File: src/rtl/alu_seq.sv
// Handshaked WIDTH-bit ALU: single-cycle ops complete on the accepting edge,
// MUL/MULH run a WIDTH-step shift-add multiplier before presenting the result.
module alu_seq #(
  parameter int WIDTH = 8
) (
  input  logic             clk,
  input  logic             rst,
  input  logic             in_valid,
  output logic             in_ready,
  input  logic [WIDTH-1:0] A,
  input  logic [WIDTH-1:0] B,
  input  logic [3:0]       ALU_Sel,
  output logic             out_valid,
  input  logic             out_ready,
  output logic [WIDTH-1:0] ALU_Out,
  output logic             CarryOut,
  output logic             Zero,
  output logic             Overflow,
  output logic             busy
);

  localparam int CW = $clog2(WIDTH);

  localparam logic [3:0] OP_ADD  = 4'd0,  OP_SUB  = 4'd1,  OP_AND  = 4'd2,  OP_OR   = 4'd3;
  localparam logic [3:0] OP_XOR  = 4'd4,  OP_NOT  = 4'd5,  OP_SHL1 = 4'd6,  OP_SHR1 = 4'd7;
  localparam logic [3:0] OP_ROL1 = 4'd8,  OP_MUL  = 4'd9,  OP_MULH = 4'd10, OP_SLT  = 4'd11;
  localparam logic [3:0] OP_SLL  = 4'd12, OP_SRL  = 4'd13, OP_SRA  = 4'd14, OP_PASS = 4'd15;

  typedef enum logic [1:0] {IDLE, BUSY, DONE} state_t;

  state_t           state_q, state_d;
  logic             in_ready_q, in_ready_d;
  logic             out_valid_q, out_valid_d;
  logic             busy_q, busy_d;
  logic [WIDTH-1:0] res_q, res_d;
  logic             carry_q, carry_d;
  logic             zero_q, zero_d;
  logic             ovf_q, ovf_d;
  logic [WIDTH-1:0] mcand_q, mcand_d;
  logic [WIDTH-1:0] hi_q, hi_d;
  logic [WIDTH-1:0] lo_q, lo_d;
  logic [CW-1:0]    cnt_q, cnt_d;
  logic             mulh_q, mulh_d;

  // Single-cycle datapath, evaluated on the live inputs at the accepting edge
  logic [WIDTH:0]   sum, diff;
  logic [WIDTH-1:0] f_res;
  logic             f_c, f_v, big_shift;

  always_comb begin
    sum       = {1'b0, A} + {1'b0, B};
    diff      = {1'b0, A} - {1'b0, B};
    big_shift = 32'(B) >= WIDTH;
    f_res     = '0;
    f_c       = 1'b0;
    f_v       = 1'b0;
    case (ALU_Sel)
      OP_ADD: begin
        f_res = sum[WIDTH-1:0];
        f_c   = sum[WIDTH];
        f_v   = (A[WIDTH-1] == B[WIDTH-1]) && (sum[WIDTH-1] != A[WIDTH-1]);
      end
      OP_SUB: begin
        f_res = diff[WIDTH-1:0];
        f_c   = diff[WIDTH];
        f_v   = (A[WIDTH-1] != B[WIDTH-1]) && (diff[WIDTH-1] != A[WIDTH-1]);
      end
      OP_AND:  f_res = A & B;
      OP_OR:   f_res = A | B;
      OP_XOR:  f_res = A ^ B;
      OP_NOT:  f_res = ~A;
      OP_SHL1: begin
        f_res = {A[WIDTH-2:0], 1'b0};
        f_c   = A[WIDTH-1];
      end
      OP_SHR1: begin
        f_res = {1'b0, A[WIDTH-1:1]};
        f_c   = A[0];
      end
      OP_ROL1: begin
        f_res = {A[WIDTH-2:0], A[WIDTH-1]};
        f_c   = A[WIDTH-1];
      end
      OP_SLT:  f_res = {{(WIDTH-1){1'b0}}, ($signed(A) < $signed(B))};
      OP_SLL:  f_res = big_shift ? '0 : (A << B);
      OP_SRL:  f_res = big_shift ? '0 : (A >> B);
      OP_SRA: begin
        if (big_shift) f_res = {WIDTH{A[WIDTH-1]}};
        else           f_res = $signed(A) >>> B;
      end
      OP_PASS: f_res = B;
      default: f_res = '0;
    endcase
  end

  // One shift-add step: {hi,lo} holds the partial product with the
  // unconsumed multiplier bits in the low half.
  logic [WIDTH:0]   step_sum;
  logic [WIDTH-1:0] nx_hi, nx_lo, mul_res;

  always_comb begin
    step_sum = {1'b0, hi_q} + (lo_q[0] ? {1'b0, mcand_q} : '0);
    nx_hi    = step_sum[WIDTH:1];
    nx_lo    = {step_sum[0], lo_q[WIDTH-1:1]};
    mul_res  = mulh_q ? nx_hi : nx_lo;
  end

  always_comb begin
    state_d     = state_q;
    in_ready_d  = in_ready_q;
    out_valid_d = out_valid_q;
    busy_d      = busy_q;
    res_d       = res_q;
    carry_d     = carry_q;
    zero_d      = zero_q;
    ovf_d       = ovf_q;
    mcand_d     = mcand_q;
    hi_d        = hi_q;
    lo_d        = lo_q;
    cnt_d       = cnt_q;
    mulh_d      = mulh_q;
    case (state_q)
      IDLE: begin
        in_ready_d = 1'b1;
        if (in_valid && in_ready_q) begin
          in_ready_d = 1'b0;
          if (ALU_Sel == OP_MUL || ALU_Sel == OP_MULH) begin
            mcand_d = A;
            lo_d    = B;
            hi_d    = '0;
            cnt_d   = '0;
            mulh_d  = (ALU_Sel == OP_MULH);
            busy_d  = 1'b1;
            state_d = BUSY;
          end else begin
            res_d       = f_res;
            carry_d     = f_c;
            ovf_d       = f_v;
            zero_d      = (f_res == '0);
            out_valid_d = 1'b1;
            state_d     = DONE;
          end
        end
      end
      BUSY: begin
        hi_d  = nx_hi;
        lo_d  = nx_lo;
        cnt_d = cnt_q + CW'(1);
        if (cnt_q == CW'(WIDTH-1)) begin
          res_d       = mul_res;
          carry_d     = 1'b0;
          ovf_d       = !mulh_q && (nx_hi != '0);
          zero_d      = (mul_res == '0);
          busy_d      = 1'b0;
          out_valid_d = 1'b1;
          state_d     = DONE;
        end
      end
      DONE: begin
        if (out_ready) begin
          out_valid_d = 1'b0;
          in_ready_d  = 1'b1;
          state_d     = IDLE;
        end
      end
      default: state_d = IDLE;
    endcase
  end

  always_ff @(posedge clk) begin
    if (rst) begin
      state_q     <= IDLE;
      in_ready_q  <= 1'b0;
      out_valid_q <= 1'b0;
      busy_q      <= 1'b0;
      res_q       <= '0;
      carry_q     <= 1'b0;
      zero_q      <= 1'b0;
      ovf_q       <= 1'b0;
      mcand_q     <= '0;
      hi_q        <= '0;
      lo_q        <= '0;
      cnt_q       <= '0;
      mulh_q      <= 1'b0;
    end else begin
      state_q     <= state_d;
      in_ready_q  <= in_ready_d;
      out_valid_q <= out_valid_d;
      busy_q      <= busy_d;
      res_q       <= res_d;
      carry_q     <= carry_d;
      zero_q      <= zero_d;
      ovf_q       <= ovf_d;
      mcand_q     <= mcand_d;
      hi_q        <= hi_d;
      lo_q        <= lo_d;
      cnt_q       <= cnt_d;
      mulh_q      <= mulh_d;
    end
  end

  assign in_ready  = in_ready_q;
  assign out_valid = out_valid_q;
  assign busy      = busy_q;
  assign ALU_Out   = res_q;
  assign CarryOut  = carry_q;
  assign Zero      = zero_q;
  assign Overflow  = ovf_q;

endmodule

File: config.mk
export PLATFORM = ihp-sg13g2
export DESIGN_NAME = alu_seq
export DESIGN_NICKNAME = d
export VERILOG_FILES = /design/src/rtl/alu_seq.sv
export SDC_FILE = /design/constraint.sdc
export NUM_CORES = 1
export LEC_CHECK = 0
export BUFFER_PORTS_ARGS = -buffer_cell sg13g2_buf_4
export CORE_ASPECT_RATIO = 0.6
export CORE_MARGIN = 17
export CORE_UTILIZATION = 39
export CTS_CLUSTER_DIAMETER = 30
export DETAILED_ROUTE_END_ITERATION = 8
export SLEW_MARGIN = 20
export SYNTH_ARGS = -nofsm -noshare
export SYNTH_HDL_FRONTEND = slang
export SYNTH_SLANG_ARGS = --single-unit
File: constraint.sdc
create_clock -name clk -period 2.1 [get_ports clk]
set_input_delay 0.21 -clock clk [delete_from_list [all_inputs] [get_ports clk]]
set_output_delay 0.21 -clock clk [all_outputs]
set_load 0.05 [all_outputs]
======== After elaboration in Yosys (flattened, before gate mapping) ========
Cells that the tools add are included.
word-level totals
  bits in registers ....................... 44
  output and inout bits ................... 14
cells by class
  $add $sub $neg .......................... 4
  magnitude comparators ................... 2
  eq/ne operators ......................... 27
  shift operators ......................... 3
  muxes and demuxes ....................... 49
  bitwise operators ....................... 4
  reductions and logical operators ........ 22
operators with widths
  cell                                                                    number
  8-bit one-hot mux with 14 select lines                                  1
  8-bit two-way mux                                                       12
  8-bit one-hot mux with 2 select lines                                   3
  4-bit equality test (second input constant)                             8
  8-bit by 8-bit adder with 9-bit output                                  2
  1-bit two-way mux                                                       17
  4-bit by 3-bit equality test with 1-bit output (second input constant)  4
  8-bit zero test                                                         2
  1-bit one-hot mux with 2 select lines                                   6
  2-bit inequality test (second input constant)                           5
  3-bit AND reduction                                                     3
  8-bit by 8-bit subtractor with 9-bit output                             1
  8-bit AND                                                               1
  4-bit by 2-bit equality test with 1-bit output (second input constant)  2
  8-bit by 4-bit >= comparator with 1-bit output (second input constant)  1
  8-bit less-than comparator                                              1
  2-bit two-way mux                                                       4
  8-bit inverter                                                          1
  8-bit OR                                                                1
  4-bit AND reduction                                                     2
  8-bit nonzero test                                                      1
  8-bit by 8-bit left shift with 8-bit output                             1
  8-bit by 8-bit right shift with 8-bit output                            1
  8-bit by 8-bit >>> shifter with 8-bit output                            1
  other kinds (23)                                                        30

======== Depth between registers and ports, before layout ========
Gate-level depths: netlist of the first run.
  depth in word-level cells ............... 7
  gate-level depth with buffers ........... 13
  depth with buffers taken out ............ 9

======== Worst setup path before layout of the first run ========
Ideal clock, no wire load.
  path type ............................... input -> register
  start point ............................. input port B[6]
  end point ............................... register zero_q, in the netlist Zero
  setup time .............................. 0.122 ns
  data arrival time ....................... 1.664 ns
  setup slack ............................. 0.314 ns
  stages on the path ...................... 11
  buffers on the path ..................... 2
  cells stage by stage .................... buf_1 -> or4_1 -> buf_2 -> nor4_1 -> mux2_1 -> a221oi_1 -> and4_1 -> nand4_1 -> nor4_1 -> nand4_1 -> nand3_1
between the ends
  word-level cells in the longest chain between the ends .. 7
  elaborated cells on any way between the ends .. 18
  those cells by class .................... add/sub: 2; order compare: 2; shift: 3; mux: 7; bitwise: 3; reduce/logical: 1
RTL lines
  what                                                                    RTL line    source
  from (decl)                                                             11          input logic [WIDTH-1:0] B,
  8-bit by 4-bit >= comparator with 1-bit output (tied with other cells)  53          big_shift = 32'(B) >= WIDTH;
  8-bit two-way mux (on tied branches)                                    88, 85, 86
  8-bit one-hot mux with 14 select lines *                                57          case (ALU_Sel)
  8-bit zero test *                                                       139         zero_d = (f_res == '0);
  1-bit two-way mux *                                                     127         if (ALU_Sel == OP_MUL || ALU_Sel == OP_MULH) begin
  1-bit two-way mux *                                                     125         if (in_valid && in_ready_q) begin
  1-bit one-hot mux with 2 select lines *                                 122         case (state_q)
  to (signal assigned)                                                    192         zero_q <= zero_d;
  to (decl)                                                               37          logic zero_q, zero_d;
Mark *: on every way between the ends. The rest lies on a longest branch, timed or not. The select of a mux whose other input is x is not followed.
A chain may end at the register's enable or synchronous reset.

======== Worst setup path after layout of the first run ========
  start point ............................. register hi_q[0]
  end point ............................... register res_q[5], in the netlist ALU_Out[5]
between the ends
  word-level cells in the longest chain between the ends .. 4
RTL lines
  what                                    RTL line  source
  from (decl)                             40        logic [WIDTH-1:0] hi_q, hi_d;
  from (signal assigned)                  195       hi_q <= hi_d;
  8-bit by 8-bit adder with 9-bit output  102       step_sum = {1'b0, hi_q} + (lo_q[0] ? {1'b0, mcand_q} : '0);
  8-bit two-way mux                       105       mul_res = mulh_q ? nx_hi : nx_lo;
  8-bit two-way mux                       149       if (cnt_q == CW'(WIDTH-1)) begin
  8-bit one-hot mux with 2 select lines   122
  to (signal assigned)                    190       res_q <= res_d;
  to (decl)                               35        logic [WIDTH-1:0] res_q, res_d;
Every way passes these cells. The select of a mux whose other input is x is not followed.

==> results of run 1 <==
## cells in the mapped netlist, drive strengths merged
master / instances / area [um^2]
a21o: 16 / 205
a21oi: 67 / 608
a221oi: 25 / 363
a22oi: 37 / 401
and2: 16 / 145
and3: 6 / 76.2
and4: 5 / 74.4
buf: 92 / 971
dfrbpq: 44 / 2160
inv: 33 / 185
mux2: 17 / 308
mux4: 5 / 191
nand2: 89 / 646
nand2b: 26 / 236
nand3: 34 / 308
nand3b: 10 / 127
nand4: 13 / 142
nor2: 80 / 584
nor2b: 18 / 163
nor3: 29 / 263
nor4: 17 / 185
o21ai: 80 / 726
or2: 18 / 163
or3: 16 / 210
or4: 5 / 74.4
tiehi: 1 / 7.26
xnor2: 12 / 174
xor2: 9 / 131
## metrics by stage
step           utilization [%]  area (um^2)  setup slack [ns]  total power [mW]
6_report                  44.1        10900             0.148              2.24
3_3_place_gp              42.8        10600            0.0392              1.68
3_5_place_dp              42.8        10600            0.0500              1.68
2_1_floorplan                -        10100             0.314              1.52
4_1_cts                   43.8        10800            0.0374              2.24
5_1_grt                   44.1        10900          0.000581              2.33
## where the power goes
group / switching (mW) / internal (mW) / total [mW]
combinational: 0.325 / 0.193 / 0.519
sequential: 0.0116 / 1.16 / 1.17
clock: 0.232 / 0.321 / 0.554
total: 0.569 / 1.67 / 2.24
## worst reg2reg max path: cells and delay by family (launching register included)
kind | cells | stage delay [ns]
and+or+nand+nor | 4 | 0.79
AOI/OAI and AO/OA | 4 | 0.58
DFF | 1 | 0.24
muxes | 1 | 0.20
## sequential cells by signal (all words and copies together), names as in the netlist
name       flops
mulh_q         1
in_ready       1
Overflow       1
lo_q           8
ALU_Out        8
Zero           1
hi_q           8
mcand_q        8
state_q        2
CarryOut       1
cnt_q          3
busy           1
out_valid      1
## repair_timing
| item | CTS | global route |
|---|---|---|
| setup buffers | 0 | 8 |
| gates resized for setup | 0 | 2 |
| endpoints found under the hold margin | 0 | 0 |
| setup endpoints to repair | 0 | 3 |
## kinds of logic after synthesis
family	after synthesis
xor+xnor	21
buf+inv	125
mux	22
simple gates	382
flops	44
other cells	1
compound gates	225
## layout make-up
cell class	count	area [um^2]	area share, %
clock buffer	9	212	1.95
sequential	44	2160	19.8
inverter	33	185	1.70
timing repair buffer	161	1490	13.6
clock inverter	4	21.8	0.200
multi-input combinational	650	6520	59.8
tie	44	319	2.93
## how the worst min path moves through the flow
| stage | from | to | slack (ns) | depth (start not counted) |
|---|---|---|---|---|
| after global placement | ALU_Out[5] | ALU_Out[5] | 0.29 | 2 |
| after CTS | out_ready | state_q[1] | 0.25 | 3 |
| after detailed placement | CarryOut | CarryOut | 0.29 | 2 |
| after floorplan | lo_q[1] | lo_q[0] | 0.28 | 2 |
| final | out_ready | state_q[1] | 0.26 | 3 |
| after global routing | out_ready | state_q[1] | 0.26 | 3 |
## routing by layer
layer   vias up  wire length, um
Metal4       28              683
Metal3      173            15600
Metal5        -              564
Metal2     2887            10200
Metal1     3121                -
==> summary.md, run 1 <==
| Metric | Value |
|---|---|
| Unrepaired setup endpoints after global routing | no |
| CTS Buffer Depth | 2 |
| Max Clock Skew | between 0.007 and 0.008 ns |
| P per Cell Area | roughly 200 nW/um^2 |
| Post-Synthesis Cells | between 800 and 900 |
| Xor/xnor cell area share of the yosys netlist | under 10% |
| Layout cell share with drive strength beyond 1 | under 10% |
| Remaining global-route overflow | 0 |
| Fillers | about 1600 |
| Period utilization | between 90% and 100% |
| Worst path depth | 9 |
| Top delay family on crit path | simple AND/OR/NAND/NOR gates |
| CP Capture Point | ALU_Out[5] |
| Post-synth cell types | 37 |
| Sink Count | 44 |
| Routed via count | between 6000 and 7000 |
| Leak Pwr | ~900 nW |
| Status | finished, final reports clean |
| Synthesis warning total | 1 |
| FF-to-FF setup slack | approximately 0.15 ns |
| Initial DRC count | just under 500 |
| Crit path max fanout | 6 |
| CP Cell Sequence | a22oi_1, or4_2, a221oi_1, or3_2, a21o_1, mux2_1, nor3_1, or3_1, a21oi_1 |
| Root buffer cell | buf_8 |
| Mean Syn Cell Area | around 12 um^2 |
| Metal4 usage | 0.0975% |
| Core ar. | ~25000 um^2 |
| Post-Layout Cell Count | 945 |
| Maximum operating frequency | a little over 0.5 GHz |
| R2R Path End | ALU_Out[5] |
| Simple-gate area share of the yosys netlist | around a third |
| Skew-Pair Late Insertion Delay | 0.18 ns |
| Post-DP HPWL | ~23000 um |
| Post-route setup TNS | 0 ns |
| R2R Path Start | hi_q[0] |
| Final Hold Fails | 0 |
| Crit path DAT | around 2 ns |
| Wire length per cell | 28.6 um |
| WP data required | roughly 2.2 ns |
| Commonest cells after routing, fill and taps aside | 110 x buf_1, 89 x nand2_1, 80 x o21ai_1 |
| CTS Hold Buffers Added | 0 |
| Nets | ~970 |
| P&R area growth vs syn | 11.0% |
| RD Place Congestion | between 0.6 and 0.7 |
| Via density | 6.57 |
| Mapped Area | a little under 10000 um^2 |
| Largest family of logic cells by synthesized area | simple AND/OR/NAND/NOR gates |
| Compound-Gate Fraction of Synth Area | 23.4% |
| 1st-pass router iterations | 4 |
| Worst hold-check path type | in -> reg |
| GR peak layer | Metal3 |
| Commonest non-fill, non-tap cell in the layout | buf_1 |
| Max-fanout violation count | 0 |
| Maximum VDD drop | 0.00384 V |
| Minimum clock period | between 1.5 and 2 ns |
| Final setup fails | 0 |
| # IOs | 38 |
| WL final | 27100 um |
| Buf+Inv Stages, Crit Path | 0 |
| CP startpoint kind | flip-flop |
| Max incr delay on CP | ~0.3 ns |
| Relative slew slack | 84.1% |
| Post-route ant nets | 0 |
| Critical path class | reg -> reg |
| Initial Utilization | roughly 40% |
| Die X | between 200 and 250 um |
| FF-to-FF path depth | 9 |
| Pins Over Slew Limit | 0 |
| DRC viols | 0 |
| Fraction of the yosys area taken by sequential cells | between 20% and 30% |
| Vias in the first global route | ~6500 |
| # rows | 32 |
| Cells after DPL | slightly above 900 |
| Num tapcells | 0 |
| Grt Metal2 use | between 10% and 20% |
| Largest net degree at the start of global routing | 9 |
| Crit end category | flip-flop |
| PortBufs | 37 |
| CP max-delay cell | or4_2 |
| Initial antenna violation count | 0 |
| TritonCTS Buffers | 9 |
| Worst-Margin Slew | 0.399 ns |
| # H-tree levels | 3 |
| Max-cap violation count | 0 |
| Antenna Cells | 0 |
| Clk slew on worst S/H paths | ~0.03 ns |
| #FFs+latches synth | 44 |
| Fin Hold WS | 0.263 ns |
| GRT Util Overall | approximately a tenth |
| Die area | around 37000 um^2 |
| GR Util Metal3 | 20.3% |
| Multiplexer share of the synthesized area | 5.08% |
| Die H | roughly 160 um |
| CP startpoint | hi_q[0] |
| CTS tree | done |
| First-pass GRT wire length | approximately 42000 um |
No activity file was read; power rests on OpenSTA's default activity.
==> run 2: changes to the inputs <==
--- a/config.mk
+++ b/config.mk
@@ -11,6 +11,7 @@
 export CORE_UTILIZATION = 39
 export CTS_CLUSTER_DIAMETER = 30
 export DETAILED_ROUTE_END_ITERATION = 8
+export REMOVE_ABC_BUFFERS = 1
 export SLEW_MARGIN = 20
 export SYNTH_ARGS = -nofsm -noshare
 export SYNTH_HDL_FRONTEND = slang
==> run 2 against run 1 <==
  * Global-route usage decreased by 0.14 points
  * Routed wire length down 0.85%
  * Sequential power is essentially flat
  * Hold slack worse by 0.020 ns
  * Cell area down 0.52%
  * Largest cell class unchanged
  * Via count rose by 0.63%
  * First-iteration DRC count shrank 16%
==> summary.md, run 2 (synthesis gave the netlist of run 1 again) <==
| Metric | Value |
|---|---|
| WP data required | about 2.2 ns |
| Max-cap violation count | 0 |
| Worst-Margin Slew | approximately 0.41 ns |
| Fin Hold WS | between 0.2 and 0.25 ns |
| FF-to-FF setup slack | 0.15 ns |
| Routed via count | roughly 6200 |
| Wire length per cell | between 20 and 30 um |
| Antenna Cells | 0 |
| Fillers | roughly 1600 |
| Minimum clock period | a little under 2 ns |
| Post-DP HPWL | 22400 um |
| Initial antenna violation count | 0 |
| CP Cell Sequence | a22oi_1, or4_2, a221oi_1, or3_2, a21o_1, mux2_1, nor4_1, nand4_1, nand3_1 |
| Crit path max fanout | 7 |
| Cts repair resizes | 0 |
| Commonest cells after routing, fill and taps aside | 118 x buf_1, 89 x nand2_1, 80 x o21ai_1 |
| Critical path class | reg -> reg |
| Remaining global-route overflow | 0 |
| Max Clock Skew | between 0.004 and 0.005 ns |
| CTS Hold Buffers Added | 0 |
| WL final | 26800 um |
| DRC viols | 0 |
| P per Cell Area | approximately 210 nW/um^2 |
| Initial Utilization | around 40% |
| Core ar. | 24700 um^2 |
| CTS Buffer Depth | 2 |
| First-pass GRT wire length | roughly 42000 um |
| Post-route ant nets | 0 |
| GRT Util Overall | under 10% |
| CP startpoint kind | flip-flop |
| Via density | roughly 6.6 |
| Num tapcells | 0 |
| Commonest non-fill, non-tap cell in the layout | buf_1 |
| # H-tree levels | 3 |
| Pre-CTS WS | roughly 0.046 ns |
| Initial DRC count | roughly 420 |
| 1st-pass router iterations | 5 |
| Post-CTS setup buffers | 0 |
| Top delay family on crit path | simple AND/OR/NAND/NOR gates |
| Root buffer cell | buf_8 |
| Maximum VDD drop | 0.00437 V |
| Leak Pwr | 898 nW |
| Clk slew on worst S/H paths | ~0.030 ns |
| RD Place Congestion | approximately 0.55 |
| Final Total Pwr | 2.24 mW |
| CP max-delay cell | or4_2 |
| Buf+Inv Stages, Crit Path | 0 |
| Crit path DAT | 2.00 ns |
| Maximum operating frequency | around 0.51 GHz |
| Max incr delay on CP | around 0.30 ns |
| Unrepaired setup endpoints after global routing | no |
| Vias in the first global route | between 6000 and 7000 |
| Final Hold Fails | 0 |
| Final setup fails | 0 |
| Nets | 966 |
| Die area | between 30000 and 40000 um^2 |
| # IOs | 38 |
| Pins Over Slew Limit | 0 |
| PortBufs | 37 |
| Final Util | roughly 44% |
| Max-fanout violation count | 0 |
| Skew-Pair Late Insertion Delay | ~0.18 ns |
| Crit end category | flip-flop |
| Post-placement cell area | 10600 um^2 |
| TritonCTS Buffers | 9 |
| Worst hold-check path type | in -> reg |
| Status | finished, final reports clean |
| # rows | 32 |
| Die X | between 200 and 250 um |
| Largest net degree at the start of global routing | 9 |
| Cells after DPL | 925 |
| Sink Count | between 40 and 50 |
| Post-Layout Cell Count | 944 |
| Relative slew slack | 83.7% |
| CTS tree | done |
| Worst setup margin | ~0.15 ns |
| Post-route setup TNS | 0 ns |
| P&R area growth vs syn | 10.4% |
| Finished Cell Area | approximately 11000 um^2 |
| Layout cell share with drive strength beyond 1 | under 10% |
| Period utilization | between 90 and 100% |
| Die H | approximately 160 um |
[run 2: cell types whose count changed in the layout (fill, tap and decap cells not counted), sizes merged]
cell | before | now
buf | 170 | 169
[run 2: area by class of cell]
class / count / area (um^2) / share of cell area [%]
multi-input combinational: 650 / 6510 / 60.0
sequential: 44 / 2160 / 19.9
timing repair buffer: 160 / 1440 / 13.3
tie: 44 / 319 / 2.94
clock buffer: 9 / 212 / 1.96
inverter: 33 / 185 / 1.71
clock inverter: 4 / 21.8 / 0.201
[run 2: final timing paths]
path / from / to / cells past startpoint
max: hi_q[0] / Zero / 9
min reg2reg: CarryOut / CarryOut / 2
min: A[0] / mcand_q[0] / 3
max reg2reg: hi_q[0] / Zero / 9
[run 2: worst register-to-register path, delay by kind of cell, from the launching register on]
kind,cells,stage delay [ns]
simple gates,5,0.87
compound gates,3,0.53
mux,1,0.18
flops,1,0.24
[run 2: power breakdown]
group	switching (mW)	internal [mW]
Sequential	0.00994	1.16
Combinational	0.328	0.189
Clock	0.229	0.321
Total	0.567	1.67
[run 2: routing by layer]
layer	routed length, um	global-route usage (%)	share of wire, %	vias up
Metal3	15600	20.2	58	198
Metal1	-	-	-	3124
Metal5	368	0.357	1.4	-
Metal4	904	0.207	3.4	21
Metal2	9930	17.0	37	2905
